## config.mk

```make
export PLATFORM = ihp-sg13g2
export DESIGN_NAME = dynamic_branch_predictor
export DESIGN_NICKNAME = d
export VERILOG_FILES = /design/src/rtl/bp_pkg.sv /design/src/rtl/bht_table.sv /design/src/rtl/dynamic_branch_predictor.sv
export SDC_FILE = /design/constraint.sdc
export NUM_CORES = 1
export LEC_CHECK = 0
export BUFFER_PORTS_ARGS = -buffer_cell sg13g2_buf_2
export CAP_MARGIN = 40
export CORE_ASPECT_RATIO = 1.1
export CORE_MARGIN = 20
export CORE_UTILIZATION = 40
export DETAILED_ROUTE_END_ITERATION = 12
export PLACE_DENSITY = 0.64
export RECOVER_POWER = 25
export SYNTH_ARGS = -nofsm -noshare
export SYNTH_HDL_FRONTEND = slang
export SYNTH_SLANG_ARGS = --single-unit
```

## constraint.sdc

```tcl
create_clock -name clk -period 2.2 [get_ports clk]
set_input_delay 0.11 -clock clk [delete_from_list [all_inputs] [get_ports clk]]
set_output_delay 0.11 -clock clk [all_outputs]
set_load 0.1 [all_outputs]
```

## src/rtl/bp_pkg.sv

```systemverilog
// Shared constants and saturating-counter helpers for the branch predictor.
// Counters are carried in a 4-bit container and sliced to COUNTER_BITS by users.
package bp_pkg;

    localparam int MODE_STATIC  = 0;
    localparam int MODE_DYNAMIC = 1;

    localparam int CTR_MAX_W = 4;

    typedef logic [CTR_MAX_W-1:0] ctr_t;

    function automatic ctr_t ctr_max(input int bits);
        return ctr_t'((1 << bits) - 1);
    endfunction

    // Weakly-not-taken: MSB clear, every lower bit set.
    function automatic ctr_t ctr_reset(input int bits);
        return ctr_t'((1 << (bits - 1)) - 1);
    endfunction

    function automatic ctr_t sat_inc(input ctr_t v, input int bits);
        return (v >= ctr_max(bits)) ? v : v + ctr_t'(1);
    endfunction

    function automatic ctr_t sat_dec(input ctr_t v);
        return (v == '0) ? v : v - ctr_t'(1);
    endfunction

endpackage

```

## src/rtl/bht_table.sv

```systemverilog
// Branch history table: saturating counters with one combinational read port
// and one synchronous saturating-update port.
module bht_table
    import bp_pkg::*;
#(
    parameter int ENTRIES = 64,
    parameter int CW      = 2,
    localparam int IDX_W  = $clog2(ENTRIES)
) (
    input  logic             clk,
    input  logic             rst_n,
    input  logic [IDX_W-1:0] i_rd_idx,
    output logic [CW-1:0]    o_rd_ctr,
    input  logic             i_wr_en,
    input  logic [IDX_W-1:0] i_wr_idx,
    input  logic             i_wr_taken
);

    logic [CW-1:0] r_ctr [ENTRIES];
    ctr_t          w_cur;
    logic [CW-1:0] w_next;

    assign o_rd_ctr = r_ctr[i_rd_idx];
    assign w_cur    = ctr_t'(r_ctr[i_wr_idx]);
    assign w_next   = CW'(i_wr_taken ? sat_inc(w_cur, CW) : sat_dec(w_cur));

    always_ff @(posedge clk or negedge rst_n) begin
        if (!rst_n) begin
            for (int i = 0; i < ENTRIES; i++) begin
                r_ctr[i] <= CW'(ctr_reset(CW));
            end
        end else if (i_wr_en) begin
            r_ctr[i_wr_idx] <= w_next;
        end
    end

endmodule

```

## src/rtl/dynamic_branch_predictor.sv

```systemverilog
// Decode-stage taken/not-taken predictor with execute-stage training,
// misprediction redirect and resolved/mispredicted statistics.
module dynamic_branch_predictor
    import bp_pkg::*;
#(
    parameter int DATA_WIDTH   = 32,
    parameter int BHT_ENTRIES  = 64,
    parameter int COUNTER_BITS = 2,
    parameter int MODE         = 1,
    parameter int STAT_WIDTH   = 32
) (
    input  logic                  clk,
    input  logic                  rst_n,
    input  logic                  Branch_d,
    input  logic [DATA_WIDTH-1:0] PC_d,
    input  logic [DATA_WIDTH-1:0] ImmExt_d,
    input  logic                  Branch_e,
    input  logic                  EQ,
    input  logic [DATA_WIDTH-1:0] PC_e,
    input  logic [DATA_WIDTH-1:0] ImmExt_e,
    input  logic [DATA_WIDTH-1:0] PCPlus4_e,
    input  logic                  predicted_e,
    input  logic                  stall_e,
    output logic                  predict_taken,
    output logic [DATA_WIDTH-1:0] predict_target,
    output logic                  mispredict,
    output logic [DATA_WIDTH-1:0] correct_PC,
    output logic [STAT_WIDTH-1:0] branch_count,
    output logic [STAT_WIDTH-1:0] mispredict_count
);

    localparam int IDX_W = $clog2(BHT_ENTRIES);

    logic [DATA_WIDTH-1:0] w_target;
    logic                  w_rule_taken;
    logic                  w_train;
    logic                  w_mispredict;
    logic [STAT_WIDTH-1:0] r_branch_count;
    logic [STAT_WIDTH-1:0] r_mispredict_count;

    assign w_target = PC_d + ImmExt_d;
    assign w_train  = Branch_e & ~stall_e;

    generate
        if (MODE == MODE_DYNAMIC) begin : g_dyn
            logic [COUNTER_BITS-1:0] w_rd_ctr;

            bht_table #(
                .ENTRIES (BHT_ENTRIES),
                .CW      (COUNTER_BITS)
            ) u_bht (
                .clk        (clk),
                .rst_n      (rst_n),
                .i_rd_idx   (PC_d[IDX_W+1:2]),
                .o_rd_ctr   (w_rd_ctr),
                .i_wr_en    (w_train),
                .i_wr_idx   (PC_e[IDX_W+1:2]),
                .i_wr_taken (EQ)
            );

            assign w_rule_taken = w_rd_ctr[COUNTER_BITS-1];
        end else begin : g_static
            // Backward branches (target below PC) are assumed to be loops.
            assign w_rule_taken = (w_target < PC_d);
        end
    endgenerate

    assign predict_taken  = Branch_d & w_rule_taken;
    assign predict_target = w_target;

    assign w_mispredict = w_train & (EQ != predicted_e);
    assign mispredict   = w_mispredict;
    assign correct_PC   = (Branch_e & EQ) ? PC_e + ImmExt_e : PCPlus4_e;

    always_ff @(posedge clk or negedge rst_n) begin
        if (!rst_n) begin
            r_branch_count     <= '0;
            r_mispredict_count <= '0;
        end else if (w_train) begin
            if (r_branch_count != '1) begin
                r_branch_count <= r_branch_count + STAT_WIDTH'(1);
            end
            if (w_mispredict && (r_mispredict_count != '1)) begin
                r_mispredict_count <= r_mispredict_count + STAT_WIDTH'(1);
            end
        end
    end

    assign branch_count     = r_branch_count;
    assign mispredict_count = r_mispredict_count;

endmodule

```

# --- Word-level counts from Yosys, hierarchy flattened ---
# Cells that the tools add are included.
# Widths: inputs -> output; s select.
word_totals:
  regBits: 192
  latchBits: 0
  ram_bits: 0
  mem_bits_ro: 0
  inputBits: 167
  out_inout_bits: 130
  word_cells: 104
  n_memories: 0
op_classes:
  add_sub_neg: 6
  multipliers: 0
  div: 0
  magnitude_cmp: 4
  eq_ne: 3
  shift: 0
  mux: 13
  n_bitwise: 7
  reduce_logical: 5
ops:
  columns: ["op", "n"]
  rows:
  - ["$bwmux 128", 1]
  - ["$add 32x1->32 const B", 2]
  - ["$add 32x32->32", 2]
  - ["$ne 32x32->1 const B", 2]
  - ["$mux 32", 1]
  - ["$bmux 2 s6", 2]
  - ["$mux 2", 8]
  - ["$ge 7x7->1 const B", 2]
  - ["$not 6->7", 2]
  - ["$demux 2 s6", 1]
  - ["$lt 7x1->1 const B", 1]
  - ["$and 1x1->1", 4]
  - ["$logic_not 4->1", 1]
  - ["$reduce_and 2->1", 2]
  - ["$add 2x1->2 const B", 1]
  - ["$ge 2x2->1 const B", 1]
  - ["$logic_and 1x1->1", 2]
  - ["$sub 2x1->2 const B", 1]
  - ["$ne 1x1->1", 1]
  - ["$not 1->1", 1]

# --- Longest topological paths before layout ---
# Gate-level depths: netlist (run 1).
logic_depth:
  word_depth: 8
  ltp_mapped: 18
  mapped_depth_nobuf: 13

# --- Hierarchy ---
# Synthesis (run 1) repeated with hierarchy kept, for this count alone.
hier_totals:
  cells_unflattened: 2145
  area_unflattened_um2: 29797.1
by_module_without_submodules:
  columns: ["mod", "n_inst", "cells_each", "area_per_inst_um2", "seq_area_each_um2"]
  rows:
  - ["bht_table", 1, 1262, 18276.0, 6270.6]
  - ["dynamic_branch_predictor", 1, 883, 11521.1, 3135.3]

# --- Least setup slack after synthesis (run 1) ---
# No wires, ideal clock.
synth_path:
  kind: "input to output"
  start: "input port PC_d[3]"
  end: "output port predict_target[31]"
  arrival_ns: 2.587
  required_time_ns: 2.090
  path_slack_ns: -0.497
  path_stages: 17
  path_buffers: 4
  path_cell_list: "buf_2 inv_2 nor2_1 or4_1 buf_2 a21oi_1 buf_4 a21o_1 nand4_1 nand3_1 buf_2 a22oi_1 o21ai_1 nand2_2 a21oi_1 nand2b_1 a221oi_1"
synth_between:
  elab_chain_cells: 1
synth_rtl:
  columns: ["element", "line_no", "rtl"]
  rows:
  - ["start, declared", "dynamic_branch_predictor.sv:15", "input logic [DATA_WIDTH-1:0] PC_d,"]
  - ["$add 32x32->32", "dynamic_branch_predictor.sv:41", "assign w_target = PC_d + ImmExt_d;"]
  - ["end, declared", "dynamic_branch_predictor.sv:25", "output logic [DATA_WIDTH-1:0] predict_target,"]
# Every way passes these cells.

# --- Worst setup path in the final report (run 1) ---
layout_path:
  start: "input port PC_e[6]"
  end: "output port correct_PC[30]"
layout_between:
  elab_chain_cells: 2
layout_rtl:
  columns: ["element", "line_no", "rtl"]
  rows:
  - ["start, declared", "dynamic_branch_predictor.sv:19", "input logic [DATA_WIDTH-1:0] PC_e,"]
  - ["$add 32x32->32", "dynamic_branch_predictor.sv:73", "assign correct_PC = (Branch_e & EQ) ? PC_e + ImmExt_e : PCPlus4_e;"]
  - ["$mux 32", "dynamic_branch_predictor.sv:73", null]
  - ["end, declared", "dynamic_branch_predictor.sv:27", "output logic [DATA_WIDTH-1:0] correct_PC,"]
# Every way passes these cells.

==> out/results.txt, run 1 <==
min Tclk post-route -> 2.29 ns
Metal3 Usage GRT -> 0.146
Metal2 Use GR -> 0.221
total gr overflow -> 0
reg2reg start -> mispredict_count[0]
total design power -> 11.4 mW
synthesized cell area -> 0.0243 mm²
vias in the first global route -> 12,536
First DRT Iteration DRCs -> 644
CTS tree -> built
DR pass1 iterations -> 4
Worst slew margin -> 0.830
Hold Crit Class -> in -> reg
Synth top area share -> 0.388
clk_skew -> 0.00500 ns
Die X-Extent -> 275 µm
largest net degree at the start of global routing -> 17
Layout Nets -> 2,152
drc violations -> 0
Final Util -> 0.527
io pins -> 297
Post-Synthesis Cells -> 1,525
antenna violations before repair -> 0
CTS H-tree lvls -> 5
Num CTS Buffers -> 49
Area contributors post-synth -> dfrbpq_1 39%, mux2_1 9.7%, xnor2_1 7.5%, o21ai_1 4.5%, nand2_1 4.0%
Filler cells -> 3,267
routed vias/inst -> 6.13
crit end category -> output port
GRT Resource Usage Total -> 0.0909
max-fanout violation count -> 1
count of different cell masters after synthesis -> 38
GRT busiest layer -> Metal2
die height -> 298 µm
CTS root buf -> buf_8
input/output buffers -> 296
RePlAce Congestion -> 0.608
Peak VDD IR -> 11.0 mV
share of layout cells above drive strength 1 -> 0.244
DRT Wirelength -> 58.5 mm
floorplan row count -> 67
clk sinks -> 192
data arrival time at the worst-slack endpoint -> 2.18 ns
die area -> 0.0820 mm²
cells on worst reg2reg path -> 13
period utilization -> 1.04
CP Class -> in -> out
Layout area overhead -> 28.7%
Final Setup Violations -> 6
Crit. Startpoint -> PC_e[6]
Max Root-Sink Buffers -> 3
cts hold-fix bufs -> 0
dpl cell area -> 0.0286 mm²
post-synthesis sequential area ratio -> 0.388
Startpoint Class -> primary input
DR vias -> 12,167
R2R Path End -> mispredict_count[29]
leading area contributor after synthesis -> dfrbpq_1
core box area -> 0.0593 mm²
MaxCap Viol Count -> 0
later-pin clock latency in the skew report -> 0.37 ns
DR WL/cell -> 29.5 µm
initial core utilization -> 0.409
top cells by count, synth -> 192 x dfrbpq_1, 134 x nand2_1, 130 x mux2_1
failing checks -> max-fanout violations, negative setup slack
Synth Register Bits -> 192
static leakage -> 2000 nW
fmax -> 0.438 GHz
HPWL after DPL -> 47.5 mm
status -> finished with violations
Ant. Diodes -> 0
Req. time, crit path -> 2.09 ns
CP max FO -> 4
Setup TNS -> -0.327 ns
Ys Warns -> 1
Synth Area per Inst -> 15.9 µm²
Metal4 Use GR -> 0.00399
Slew @ Worst Pin -> 0.425 ns
pre-CTS setup slack -> -0.133 ns
fin. max-slew vios -> 0
worst reg2reg setup slack -> 0.17 ns
Syn Nets -> 1,692
predominant post-synthesis flop cell -> dfrbpq_1
global-route wire length before repair -> 87.6 mm
end point of the critical path -> correct_PC[30]
RSZ-0062 raised after global routing -> yes
pwr dens -> 367 mW/mm²
Well Taps -> 0
Reg clk slew, reported paths -> 0.03 ns
Final Cell Area -> 0.0312 mm²
count leader, synth -> dfrbpq_1
Setup WS post-layout -> -0.0854 ns
final hold vios -> 0
post-route ant nets -> 0
[timing repair]
item                                    CTS  global route
pin swaps                                33            68
endpoints found under the setup margin   10            34
gates resized for setup                  40            36
gates cloned                              0             0
setup buffers                            22            26
[sequential cells by signal, summed over array words and instances, names as in the netlist]
register,count
mispredict_count,32
branch_count,32
g_dyn.u_bht.r_ctr,128
[cell type report]
type	count	area, µm²	share of cell area
Sequential cell	192	9450	0.302
Timing Repair Buffer	585	6740	0.216
Inverter	35	201	0.00645
Clock buffer	52	1530	0.0489
Multi-Input combinational cell	1122	13300	0.426
[per-stage QoR]
stage                     hold WS, ns  std cells
after floorplan                 0.207       1525
after global placement          0.274       1892
after detailed placement        0.278       1892
after CTS                       0.133       1965
after global routing            0.188       1986
final                           0.144       1986
[worst min-delay path by stage]
| stage | start | end | slack, ns | depth (start not counted) |
|---|---|---|---|---|
| after global placement | mispredict_count[26] | mispredict_count[26] | 0.27 | 1 |
| final | Branch_e | branch_count[30] | 0.14 | 4 |
| after global routing | Branch_e | branch_count[30] | 0.19 | 5 |
| after detailed placement | mispredict_count[17] | mispredict_count[17] | 0.28 | 1 |
| after floorplan | rst_n | branch_count[0] | 0.21 | 0 |
| after CTS | rst_n | branch_count[7] | 0.13 | 2 |
[critical path, stage by stage]
cell,delay [ns]
buf_16,0.06
xnor2_1,0.09
or3_1,0.18
or4_1,0.23
nand4_1,0.07
nand2_2,0.08
a221oi_1,0.16
buf_2,0.14
buf_1,0.07
nand3_1,0.10
o21ai_1,0.16
a21oi_2,0.10
buf_1,0.09
a21oi_2,0.06
o21ai_1,0.07
xnor2_1,0.10
o21ai_1,0.09
buf_2,0.12
buf_16,0.09
[cells in the final DEF, fill, tap and decap left out, types with 2 or more instances in the layout]
cell type	instances
nor4_2	7
buf_8	74
or2_1	24
dfrbpq_1	170
nor4_1	13
nand3_1	43
nor3_2	9
a22oi_1	40
o21ai_1	121
dfrbpq_2	22
buf_4	13
inv_1	33
buf_16	48
a21oi_1	35
xnor2_1	126
nand2b_1	54
nor3_1	21
nor2_2	5
or4_1	3
a21o_1	29
a21oi_2	13
nand2_1	131
or3_1	3
a221oi_1	19
and2_1	33
and3_1	19
nor2b_1	18
mux4_1	21
and4_1	11
nor2_1	100
nand2_2	5
inv_4	2
buf_1	220
nand4_1	26
xor2_1	58
buf_2	282
mux2_1	130
[power breakdown]
part | internal (mW) | switching, mW
Clock | 2.17 | 1.04
Sequential | 5.15 | 0.158
Combinational | 1.13 | 1.79
Total | 8.46 | 2.99
[kinds of logic after synthesis]
kind of cell,after synthesis,share of synthesized area
and+or+nand+nor,529,0.193
AOI/OAI and AO/OA,258,0.109
buffers and inverters,211,0.0707
DFF,192,0.388
xor gates and xnor gates,184,0.110
muxes,151,0.130
[metal layers]
| layer | wire length (µm) | share of wire |
|---|---|---|
| Metal3 | 26000 | 0.44 |
| Metal4 | 2020 | 0.035 |
| Metal2 | 30400 | 0.52 |
| Metal5 | 97 | 0.0017 |
(Power assumes the default switching activity.)
==> inputs of run 2 (changes only) <==
Settings changed: PLACE_DENSITY 0.64 to 0.63, SKIP_LAST_GASP set to 1, SYNTH_HIERARCHICAL set to 1.
==> out/results.txt, run 2 <==
Post-Synthesis Cells -> 2,121 (+39%)
die height -> 322 µm (+8.0%)
DRT Wirelength -> 78.3 mm (+34%)
Hold Crit Class -> in -> reg
Reg clk slew, reported paths -> 0.03 ns (about the same)
CP Class -> in -> out
Num CTS Buffers -> 49 (unchanged)
commonest non-fill, non-tap cells in the layout -> 302 x nor2_1, 288 x buf_2, 266 x buf_1
hold_sp -> predicted_e
period utilization -> 1.01 (-0.0304)
drc violations -> 0 (unchanged)
io pins -> 297 (unchanged)
Setup TNS -> -0.0315 ns (+0.296 ns)
total gr overflow -> 0 (unchanged)
GRT Resource Usage Total -> 0.103 (+0.0120)
later-pin clock latency in the skew report -> 0.39 ns (+0.02 ns)
Startpoint Class -> primary input
Final Setup Violations -> 2 (-4)
min Tclk post-route -> 2.22 ns (-0.0668 ns)
DR WL/cell -> 29.6 µm (+0.43%)
CTS H-tree lvls -> 5 (unchanged)
CTS tree -> built
total design power -> 12.2 mW (+6.9%)
Crit. Startpoint -> ImmExt_e[1]
Synth Area per Inst -> 13.7 µm² (-14%)
pre-CTS setup slack -> -0.176 ns (-0.0424 ns)
HPWL after DPL -> 63.7 mm (+34%)
CP max FO -> 4 (unchanged)
input/output buffers -> 296 (unchanged)
First DRT Iteration DRCs -> 1,143 (+77%)
pwr dens -> 342 mW/mm² (-6.6%)
Metal4 Use GR -> 0.00401 (+0.0000231)
static leakage -> 2410 nW (+20%)
Ant. Diodes -> 0 (unchanged)
Syn Nets -> 2,288 (+35%)
core box area -> 0.0707 mm² (+19%)
DR pass1 iterations -> 5 (+1)
crit end category -> output port
initial core utilization -> 0.410 (+0.000539)
Peak VDD IR -> 22.9 mV (+110%)
post-route ant nets -> 0 (unchanged)
Req. time, crit path -> 2.09 ns (about the same)
Ys Warns -> 4 (+3)
Well Taps -> 0 (unchanged)
Metal3 Usage GRT -> 0.166 (+0.0197)
Metal2 Use GR -> 0.251 (+0.0297)
Max Root-Sink Buffers -> 3 (unchanged)
clk_skew -> 0.0178 ns (+0.0128 ns)
failing checks -> max-fanout violations, negative setup slack
max-fanout violation count -> 1 (unchanged)
commonest non-fill, non-tap cell in the layout -> nor2_1
Layout area overhead -> 23.3%
WHS -> 0.0672 ns (-0.0766 ns)
synthesized cell area -> 0.0290 mm² (+19%)
number of flip-flops in the largest register -> 128 (unchanged)
antenna violations before repair -> 0 (unchanged)
Die X-Extent -> 297 µm (+7.9%)
die area -> 0.0956 mm² (+17%)
floorplan row count -> 73 (+9.0%)
DR vias -> 17,011 (+40%)
data arrival time at the worst-slack endpoint -> 2.11 ns (-0.07 ns)
fin. max-slew vios -> 0 (unchanged)
fmax -> 0.451 GHz (+3.0%)
most flop-heavy register -> g_dyn.u_bht/r_ctr
routed vias/inst -> 6.43 (+5.0%)
share of layout cells above drive strength 1 -> 0.188 (-0.0558)
final hold vios -> 0 (unchanged)
clk sinks -> 192 (unchanged)
reg2reg start -> branch_count[7]
Worst slew margin -> 0.826 (-0.00425)
RePlAce Congestion -> 0.613 (+0.76%)
vias in the first global route -> 16,359 (+30%)
GRT busiest layer -> Metal2
MaxCap Viol Count -> 0 (unchanged)
global-route wire length before repair -> 116 mm (+32%)
Setup WS post-layout -> -0.0186 ns (+0.0668 ns)
Slew @ Worst Pin -> 0.436 ns (+0.0107 ns)
Layout Nets -> 2,808 (+30%)
status -> finished with violations
CTS root buf -> buf_8
largest net degree at the start of global routing -> 17 (unchanged)
RSZ-0062 raised after global routing -> yes
[run 2: repair_timing]
item	CTS	global route
setup buffers	4	32
hold buffers	0	0
gates resized for setup	8	41
pin swaps	12	57
setup endpoints to repair	12	32
cloned	0	0
[run 2: cell type report]
type / count / area (µm²)
fill: 4166 / 35000
clock buffer: 55 / 1550
inverter: 58 / 316
timing repair buffer: 634 / 6980
multi-input combinational: 1706 / 17500
sequential: 192 / 9440
[run 2: path summary, 6_finish.rpt]
kind	end	slack, ns	cells past startpoint
min reg2reg	mispredict_count[13]	0.28	1
max reg2reg	branch_count[15]	0.22	12
max in group asynchronous	g_dyn.u_bht/r_ctr[68]	1.16	4
min in group asynchronous	branch_count[13]	0.29	2
max	correct_PC[25]	-0.02	18
min	mispredict_count[31]	0.07	5
[run 2: metrics by stage]
stage,instance area [µm²],instances,util
6_report,35700,2645,0.505
5_1_grt,35700,2645,0.505
4_1_cts,35200,2614,0.497
3_5_place_dp,33500,2555,0.474
3_3_place_gp,33500,2555,0.474
2_1_floorplan,29200,2121,-
[run 2: per-layer routing]
layer	vias up	wire length, µm
Metal5	-	87
Metal4	12	4100
Metal3	576	35200
Metal2	7886	38900
Metal1	8537	-
[run 2: worst max-delay path, stage by stage]
cell and delay, ns:
buf_16 0.05, nand3_1 0.08, buf_4 0.10, a221oi_1 0.13
buf_2 0.11, o21ai_1 0.08, and4_1 0.11, o21ai_1 0.12
buf_2 0.13, a21oi_2 0.07, o21ai_1 0.18, a21oi_1 0.11
o21ai_1 0.16, a21oi_1 0.13, or4_1 0.18, nand4_1 0.06
buf_4 0.11, buf_16 0.08
[run 2: report_power, final]
group / switching, mW / total (mW) / internal [mW]
Clock: 1.10 / 3.29 / 2.19
Combinational: 2.14 / 3.46 / 1.31
Sequential: 0.214 / 5.48 / 5.27
Total: 3.46 / 12.2 / 8.77
==> inputs of run 3 (changes only) <==
Settings changed: REMOVE_ABC_BUFFERS set to 1.
==> out/results.txt, run 3 (synthesis gave the netlist of run 2 again) <==
post-route ant nets -> 0 (unchanged)
area of the multi-input gates -> 0.0175 mm² (+0.30%)
DR vias -> 17,076 (+0.38%)
Setup WS post-layout -> -0.0757 ns (-0.0571 ns)
Worst slew margin -> 0.834 (+0.00817)
Slew @ Worst Pin -> 0.416 ns (-0.0205 ns)
min Tclk post-route -> 2.28 ns (+0.0571 ns)
Worst path most repeated cell -> a221oi_1
Sw Ratio -> 0.284 (+0.000866)
CTS H-tree lvls -> 5 (unchanged)
Reg area -> 0.00941 mm² (-0.37%)
cells on worst reg2reg path -> 11 (-1)
core box area -> 0.0707 mm² (unchanged)
commonest non-fill, non-tap cells in the layout -> 300 x nor2_1, 300 x buf_1, 278 x buf_2
Seq pwr share -> 0.444 (-0.004)
RePlAce Congestion -> 0.609 (-0.59%)
CTS tree -> built
global-route wire length before repair -> 115 mm (-0.36%)
Clk pwr share -> 0.265 (-0.004)
Req. time, crit path -> 2.09 ns (about the same)
number of flip-flops in the largest register -> 128 (unchanged)
worst reg2reg setup slack -> 0.17 ns (-0.05 ns)
hold_sp -> predicted_e
pwr dens -> 339 mW/mm² (-1.0%)
Die X-Extent -> 297 µm (unchanged)
die height -> 322 µm (unchanged)
largest net degree at the start of global routing -> 17 (unchanged)
later-pin clock latency in the skew report -> 0.38 ns (about the same)
total gr overflow -> 0 (unchanged)
worst path cell trace -> buf_16, and2_2, a221oi_1, nand4_1, buf_2, buf_1, buf_1, nor2_2, a221oi_1, a221oi_1, buf_2, a221oi_1, nor4_2, a21oi_2, buf_2, xnor2_1, buf_16
HPWL after DPL -> 63.0 mm (-1.0%)
failing checks -> max-fanout violations, negative setup slack
Layout Nets -> 2,848 (+1.4%)
Max Root-Sink Buffers -> 3 (unchanged)
Worst Hold Path EP -> mispredict_count[30]
clk sinks -> 192 (unchanged)
Final Setup Violations -> 5 (+3)
most flop-heavy register -> g_dyn.u_bht/r_ctr
buffers and inverters on the worst path -> 7 (+1)
CTS root buf -> buf_8
fmax -> 0.439 GHz (-2.5%)
power share of the combinational group -> 0.291 (+0.008)
Setup TNS -> -0.249 ns (-0.218 ns)
RSZ-0062 raised after global routing -> yes
die area -> 0.0956 mm² (unchanged)
Hold Crit Class -> in -> reg
Filler cells -> 4,086 (-1.9%)
CP Class -> in -> out
clk_skew -> 0.00998 ns (-0.00784 ns)
MaxCap Viol Count -> 0 (unchanged)
Psw -> 3.50 mW (+1.2%)
hold path depth -> 5 (unchanged)
vias in the first global route -> 16,565 (+1.3%)
io pins -> 297 (unchanged)
Reg clk slew, reported paths -> 0.03 ns (about the same)
share of layout cells above drive strength 1 -> 0.183 (-0.00500)
Peak VDD IR -> 18.6 mV (-19%)
floorplan row count -> 73 (unchanged)
DR pass1 iterations -> 5 (unchanged)
reg2reg start -> branch_count[6]
R2R Path End -> branch_count[15]
max-fanout violation count -> 1 (unchanged)
DRT Wirelength -> 78.1 mm (-0.18%)
Pint -> 8.84 mW (+0.74%)
Layout area overhead -> 25.7%
CP max FO -> 4 (unchanged)
status -> finished with violations
initial core utilization -> 0.410 (unchanged)
GRT Resource Usage Total -> 0.102 (-0.00108)
CP delay by family, top -> buffers and inverters
fin. max-slew vios -> 0 (unchanged)
Well Taps -> 0 (unchanged)
static leakage -> 2390 nW (-0.70%)
antenna violations before repair -> 0 (unchanged)
Ant. Diodes -> 0 (unchanged)
Num CTS Buffers -> 49 (unchanged)
First DRT Iteration DRCs -> 1,047 (-8.4%)
DR WL/cell -> 29.2 µm (-1.5%)
drc violations -> 0 (unchanged)
CP peak stage delay -> 0.25 ns (+0.07 ns)
routed vias/inst -> 6.37 (-0.89%)
input/output buffers -> 296 (unchanged)
Startpoint Class -> primary input
slowest stage cell on the critical path -> nor4_2
pre-CTS setup slack -> -0.131 ns (+0.0450 ns)
crit end category -> output port
cts hold-fix bufs -> 0 (unchanged)
period utilization -> 1.03 (+0.0260)
final hold vios -> 0 (unchanged)
data arrival time at the worst-slack endpoint -> 2.17 ns (+0.06 ns)
[run 3: power by group through the flow]
stage / Combinational (mW) / Clock [mW] / Sequential [mW]
finish: 3.59 / 3.27 / 5.48
global route: 3.79 / 3.43 / 5.51
CTS: 3.48 / 3.29 / 5.48
detailed placement: 3.45 / 0 / 5.52
global placement: 3.40 / 0 / 5.51
floorplan: 1.70 / 0 / 5.73
[run 3: area by class of cell]
| type | count | area share |
|---|---|---|
| multi-input combinational | 1706 | 0.481 |
| sequential | 192 | 0.258 |
| timing repair buffer | 674 | 0.211 |
| clock buffer | 49 | 0.0413 |
| inverter | 58 | 0.00867 |
[run 3: per-stage QoR]
step	instance area, µm²	hold WS, ns	instances	power [mW]	utilization
6_report	36400	0.0783	2679	12.3	0.515
5_1_grt	36400	0.0708	2679	12.7	0.515
4_1_cts	35500	0.0593	2634	12.3	0.502
3_5_place_dp	33800	0.283	2562	8.96	0.477
3_3_place_gp	33800	0.281	2562	8.91	0.477
2_1_floorplan	27000	0.207	1956	7.43	-
[run 3: worst max-delay path by stage]
stage | from | to | slack, ns | depth (start not counted)
6_report | PC_d[17] | predict_target[30] | -0.08 | 17
4_1_cts | PC_d[17] | predict_target[31] | -0.008 | 17
3_3_place_gp | PC_e[2] | g_dyn.u_bht/r_ctr[104] | -0.05 | 13
3_5_place_dp | PC_e[2] | g_dyn.u_bht/r_ctr[69] | -0.13 | 13
2_1_floorplan | g_dyn.u_bht/r_ctr[69] | g_dyn.u_bht/r_ctr[49] | -2.60 | 6
5_1_grt | PC_d[17] | predict_target[30] | -0.24 | 17
[run 3: per-layer routing]
layer,GRT usage,vias to the layer above,routed length (µm)
Metal5,0,-,70
Metal4,0.00442,12,3680
Metal3,0.181,552,38700
Metal2,0.227,7915,35700
Metal1,-,8597,-
[run 3: timing repair]
action,4_1_cts,5_1_grt
setup endpoints to repair,11,26
gates resized for setup,12,69
pin swaps,34,99
setup buffers,23,52
endpoints found under the hold margin,0,0
[run 3: worst min-delay path: cells and delay by family]
family                    cells  cell delay, ns
AOI/OAI and AO/OA             2            0.11
xor gates and xnor gates      1            0.06
and+or+nand+nor               1            0.07
buffers and inverters         1            0.06
